--- src/rtl/cpu_sequencer_pkg.sv ---
// Shared codes for the CPU sequencer: state encoding and default sizing.
`timescale 1ns/1ps
package cpu_sequencer_pkg;

  // Sequencer states; encoding is visible on the state_o port
  typedef enum logic [1:0] {
    SEQ_FETCH = 2'd0,
    SEQ_EXEC  = 2'd1,
    SEQ_HALT  = 2'd2
  } seq_state_t;

  // Default sizing of the sequencer and its performance counters
  localparam int DEF_MAX_EXEC = 4;
  localparam int DEF_RET_W    = 32;
  localparam int DEF_STALL_W  = 16;

endpackage

--- src/rtl/cpu_sequencer_counter.sv ---
// Performance counter used by the sequencer: wrapping or saturating,
// cleared by the asynchronous reset, advanced by a single enable.
`timescale 1ns/1ps
module seq_counter #(
  parameter int WIDTH    = 8,
  parameter bit SATURATE = 1'b0
) (
  input  logic             clk,
  input  logic             rst,
  input  logic             inc,
  output logic [WIDTH-1:0] count
);

  // Count enabled cycles; a saturating counter sticks once it reaches all-ones
  always_ff @(posedge clk or posedge rst) begin
    if (rst) begin
      count <= '0;
    end else if (inc && !(SATURATE && (&count))) begin
      count <= count + 1'b1;
    end
  end

endmodule

--- src/rtl/cpu_sequencer.sv ---
// CPU sequencer: steps each instruction through FETCH and a variable number
// of EXEC cycles, with stall/halt control and retire/stall performance counters.
`timescale 1ns/1ps
module cpu_sequencer
  import cpu_sequencer_pkg::*;
#(
  parameter int MAX_EXEC = DEF_MAX_EXEC,
  parameter int RET_W    = DEF_RET_W,
  parameter int STALL_W  = DEF_STALL_W,
  parameter int LEN_W    = $clog2(MAX_EXEC + 1),
  parameter int STEP_W   = $clog2(MAX_EXEC)
) (
  input  logic               clk,
  input  logic               reset_i,
  input  logic               halt_i,
  input  logic               stall_i,
  input  logic [LEN_W-1:0]   exec_len_i,
  output seq_state_t         state_o,
  output logic [STEP_W-1:0]  exec_step_o,
  output logic               instr_done_o,
  output logic               halted_o,
  output logic [RET_W-1:0]   retired_o,
  output logic [STALL_W-1:0] stall_cycles_o
);

  seq_state_t        state_q;
  logic [STEP_W-1:0] step_q;
  logic [LEN_W-1:0]  len_q;
  logic [LEN_W-1:0]  len_raw;
  logic [LEN_W-1:0]  eff_len;
  logic              last_step;
  logic              advance;
  logic              stall_count_en;

  // Effective length: decode value at step 0, latched copy afterwards,
  // with 0 promoted to 1 and oversize values clamped to MAX_EXEC
  always_comb begin
    len_raw = (step_q == '0) ? exec_len_i : len_q;
    if (len_raw == '0) begin
      eff_len = LEN_W'(1);
    end else if (len_raw > LEN_W'(MAX_EXEC)) begin
      eff_len = LEN_W'(MAX_EXEC);
    end else begin
      eff_len = len_raw;
    end
  end

  assign last_step      = (LEN_W'(step_q) == (eff_len - 1'b1));
  assign advance        = !stall_i && !halt_i;
  assign instr_done_o   = (state_q == SEQ_EXEC) && advance && last_step;
  assign stall_count_en = stall_i && !halt_i && (state_q != SEQ_HALT);

  // Main sequencing FSM: halt wins over stall, HALT only leaves on reset
  always_ff @(posedge clk or posedge reset_i) begin
    if (reset_i) begin
      state_q <= SEQ_FETCH;
      step_q  <= '0;
      len_q   <= LEN_W'(1);
    end else if (halt_i) begin
      state_q <= SEQ_HALT;
      step_q  <= '0;
    end else if (state_q == SEQ_HALT || stall_i) begin
      state_q <= state_q;
    end else begin
      case (state_q)
        SEQ_FETCH: begin
          state_q <= SEQ_EXEC;
          step_q  <= '0;
        end
        SEQ_EXEC: begin
          if (step_q == '0) begin
            len_q <= eff_len;
          end
          if (last_step) begin
            state_q <= SEQ_FETCH;
            step_q  <= '0;
          end else begin
            step_q <= step_q + 1'b1;
          end
        end
        default: begin
          state_q <= SEQ_FETCH;
          step_q  <= '0;
        end
      endcase
    end
  end

  assign state_o     = state_q;
  assign halted_o    = (state_q == SEQ_HALT);
  assign exec_step_o = (state_q == SEQ_EXEC) ? step_q : '0;

  seq_counter #(
    .WIDTH    (RET_W),
    .SATURATE (1'b0)
  ) u_retired (
    .clk   (clk),
    .rst   (reset_i),
    .inc   (instr_done_o),
    .count (retired_o)
  );

  seq_counter #(
    .WIDTH    (STALL_W),
    .SATURATE (1'b1)
  ) u_stalls (
    .clk   (clk),
    .rst   (reset_i),
    .inc   (stall_count_en),
    .count (stall_cycles_o)
  );

endmodule

--- config.mk ---
export PLATFORM = ihp-sg13g2
export DESIGN_NAME = cpu_sequencer
export DESIGN_NICKNAME = d
export VERILOG_FILES = /design/src/rtl/cpu_sequencer_pkg.sv /design/src/rtl/cpu_sequencer_counter.sv /design/src/rtl/cpu_sequencer.sv
export SDC_FILE = /design/constraint.sdc
export NUM_CORES = 1
export LEC_CHECK = 0
export BUFFER_PORTS_ARGS = -buffer_cell sg13g2_buf_2
export CAP_MARGIN = 20
export CORE_ASPECT_RATIO = 1.4
export CORE_MARGIN = 20
export CORE_UTILIZATION = 49
export DETAILED_ROUTE_END_ITERATION = 10
export GPL_TIMING_DRIVEN = 0
export PLACE_DENSITY_LB_ADDON = 0.08
export SYNTH_ARGS = -nofsm -noshare
export SYNTH_HDL_FRONTEND = slang
export SYNTH_SLANG_ARGS = --single-unit
--- constraint.sdc ---
create_clock -name clk -period 1.3 [get_ports clk]
set_input_delay 0.26 -clock clk [delete_from_list [all_inputs] [get_ports clk]]
set_output_delay 0.26 -clock clk [all_outputs]
set_load 0.02 [all_outputs]
==> reports/results.env <==
RUN_STATUS='complete, but fails checks'
FAILED_CHECKS='negative setup slack'
WL_METAL3_UM=3560
YS_FF_LATCH=55
FINALCRITPERIODSHARE_PCT=104.4
CATEGORY_OF_THE_WORST_SETUP_PATH_LAUNCH_POINT='flip-flop'
HOLDBUFCOUNTCTS=0
MAX_SLEW.WORST_PIN.SLEW_NS=0.2704
STANDARD_CELL_ROW_COUNT=29
HOLD_PATH.CLASS='input pin to flip-flop'
ROUTABILITYCONGESTION=0.5003
GRT.TOTAL_USAGE_PCT=6.278
MAXCLOCKFREQUENCY_GHz=0.7365
SYNTH.YOSYS.SEQ_AREA_SHARE_PCT=58.44
FINISH.NET_COUNT=352
DP_WORST_SETUP_SLACK_NS=-0.4764
REMAINING_DRC_ERRORS=0
TIMING.CRITICAL_PATH.ARRIVAL_NS=1.47
CTS.PATH.MAX_BUFFERS=2
FINALWORSTPATHREQUIREDPERIOD_NS=1.358
NUMBER_OF_WARNINGS_PRINTED_DURING_YOSYS_SYNTHESIS=1
GRT_ANTENNA_BEFORE_REPAIR=0
VIAS=1961
WORSTHOLDPATHCELLS=2
AREAGROWTHSYNTHTOFINISH_PCT=25.07
R2R.WORST_PATH.CELLS=8
GRT_SETUP_UNREPAIRED='yes'
START_UTIL_PCT=51.54
H-TREE-DEPTH=3
CRITPATHMAXFANOUT=8
WIRE_PER_INST_UM=24.90
AVG_INST_SIZE_SYNTH_UM2=20.22
PLACEMENT.CELL_AREA_MM2=0.005265
DRIVE_ABOVE_1_SHARE_PCT=30.52
SYNTH.DISTINCT_CELLS=28
TAPCELL.INSERTED=0
FIN_AREA_MM2=0.005766
FINAL_CRITICAL_PATH_SETUP_SLACK_NS=-0.05779
TOTALNEGATIVESETUPSLACK_NS=-0.4135
IOPINCOUNT=61
TIMING.CRITICAL_PATH.REQUIRED_NS=1.42
GLOBAL_ROUTE_WIRE_LENGTH_BEFORE_REPAIR_UM=13030
DRTITER0DRC=65
FINAL_UTIL_PCT=64.46
SYNTH_AREA_LEADERS='sg13g2_dfrbpq_1 58%, sg13g2_xnor2_1 12%, sg13g2_nand3_1 3.7%'
TIMING.FINAL.HOLD_VIOLATIONS=0
POST_SYNTH_INSTANCE_AREA_MM2=0.004610
ANT_NETS=0
CLOCK-SINKS=55
DR_WL_METAL4_UM=206
DRT-METAL2-WL_UM=4798
WORSTSETUPENDPOINTTYPE='flip-flop'
GRT_MAX_DEGREE=9
MAXSLEWVIOLCOUNT=0
CTS_BUFFERS=9
ROOT_BUFFER='sg13g2_buf_4'
DIE_AREA_MM2=0.01888
PATH_CLASS='flip-flop to flip-flop'
POSTROUTEWIRELENGTH_UM=8565
VDD_IR_DROP_MAX_uV=19690
SLEW_HEADROOM_PCT=89.21
GRT_OVERFLOW=0
DIE_WIDTH_UM=122.0
VIA_COUNT_OF_THE_FIRST_GLOBAL_ROUTING_PASS=2020
TRITONCTS='done'
SYNTH.MOST_COMMON_CELL='sg13g2_dfrbpq_1'
DRTPASS1ITERATIONS=4
CLOCK_LATENCY_NS=0.23
P_TOTAL_uW=3208
CORE-AREA_MM2=0.008945
POST_SYNTH_TOP_AREA_SHARE_PCT=58.44
POWER.DENSITY_mW_PER_MM2=556.3
FINALSETUPVIOLATIONS=15
MAX_FANOUT_VIOLATION_COUNT=0
POST_SYNTH_INST_COUNT=228
REG_CLK_SLEW_REPORTED_PATHS_NS=0.05
SYNTH_NETS=235
ANTENNA-DIODE-COUNT=0
MAX_CAP_VIOL_COUNT=0
FP.DIEH_UM=154.8
YOSYSTOPAREACELL='sg13g2_dfrbpq_1'
P_LEAK_uW=0.2317
VIA_PER_INST=5.701
POST_SYNTH_MOST_FREQUENT_CELLS='55 x sg13g2_dfrbpq_1, 38 x sg13g2_xnor2_1, 19 x sg13g2_nand3_1'
FINAL_SETUP_SKEW_NS=0.003949
SYNTH-MAIN-FF-CELL='sg13g2_dfrbpq_1'
PLACEMENT.IO_BUFFERS=60
DP.FINAL_HPWL_UM=6118
-- repair_timing --
action / in CTS / in global routing
setup endpoints to repair: 33 / 25
setup buffers: 23 / 14
hold endpoints to repair: 0 / 0
pin swaps: 16 / 16
gates resized for setup: 18 / 12
-- cells in the final DEF, fill, tap and decap left out, drive strengths merged, types with 3 or more instances in the layout --
cell	count
a21o	3
a21oi	4
and2	12
and3	6
and4	8
buf	121
dfrbpq	55
inv	5
mux2	3
nand2	15
nand2b	4
nand3	19
nand4	15
nor2	8
nor2b	7
nor3	4
o21ai	4
xnor2	38
xor2	5
-- report_power, final --
group	internal, uW	switching, uW
clock network	258	344
registers	2370	45.2
logic	79.6	113
-- final cells by class --
type	count	area, um2
fill	446	3179
sequential	55	2714
clock inverter	1	5.443
clock buffer	9	130.6
buffer	4	34.47
multi-input combinational	163	1878
inverter	4	23.59
timing repair buffer	108	979.8
-- registers in the layout, indices dropped and copies added, names as in the netlist --
register	cells
len_q	3
step_q	2
u_stalls.count	16
u_retired.count	32
state_o	2
-- routing by layer --
layer | up-vias | track usage (%) | share of wire [%]
Metal4 | 0 | 0 | 2.4
Metal1 | 1065 | - | -
Metal3 | 30 | 9.501 | 42
Metal2 | 866 | 16.28 | 56
Metal5 | - | 0 | 0
-- critical path, cell delays in order, from the launching register on --
cell	delay, ns
sg13g2_dfrbpq_1	0.22
sg13g2_nor2b_1	0.13
sg13g2_a221oi_1	0.11
sg13g2_buf_1	0.11
sg13g2_nor4_2	0.20
sg13g2_buf_2	0.15
sg13g2_buf_8	0.09
sg13g2_nand4_1	0.11
sg13g2_xnor2_1	0.12
-- stage by stage --
step | instances | hold slack, ns
CTS | 333 | 0.1727
global route | 344 | 0.1756
floorplan | 228 | 0.2601
detailed placement | 302 | 0.2795
finish | 344 | 0.1902
global placement | 288 | 0.2754
-- final timing paths --
check,endpoint,start,slack (ns)
worst max-delay path,u_retired.count[24],len_q[0],-0.06
worst min-delay path,step_q[0],halt_i,0.19
worst max register to register,u_retired.count[24],len_q[0],-0.06
worst min register to register,u_retired.count[2],u_retired.count[2],0.29
max in group asynchronous,u_retired.count[25],reset_i,0.37
min in group asynchronous,u_retired.count[19],reset_i,0.38
-- logic make-up (layout without fill, tap and decap cells) --
kind of cell	after synthesis	count (layout)	share of synthesized area [%]
buf+inv	10	126	1.535
compound gates	13	13	3.030
xor+xnor	43	43	13.54
simple gates	104	104	22.27
flops	55	55	58.44
mux	3	3	1.181
No activity file was read; power rests on OpenSTA's default activity.
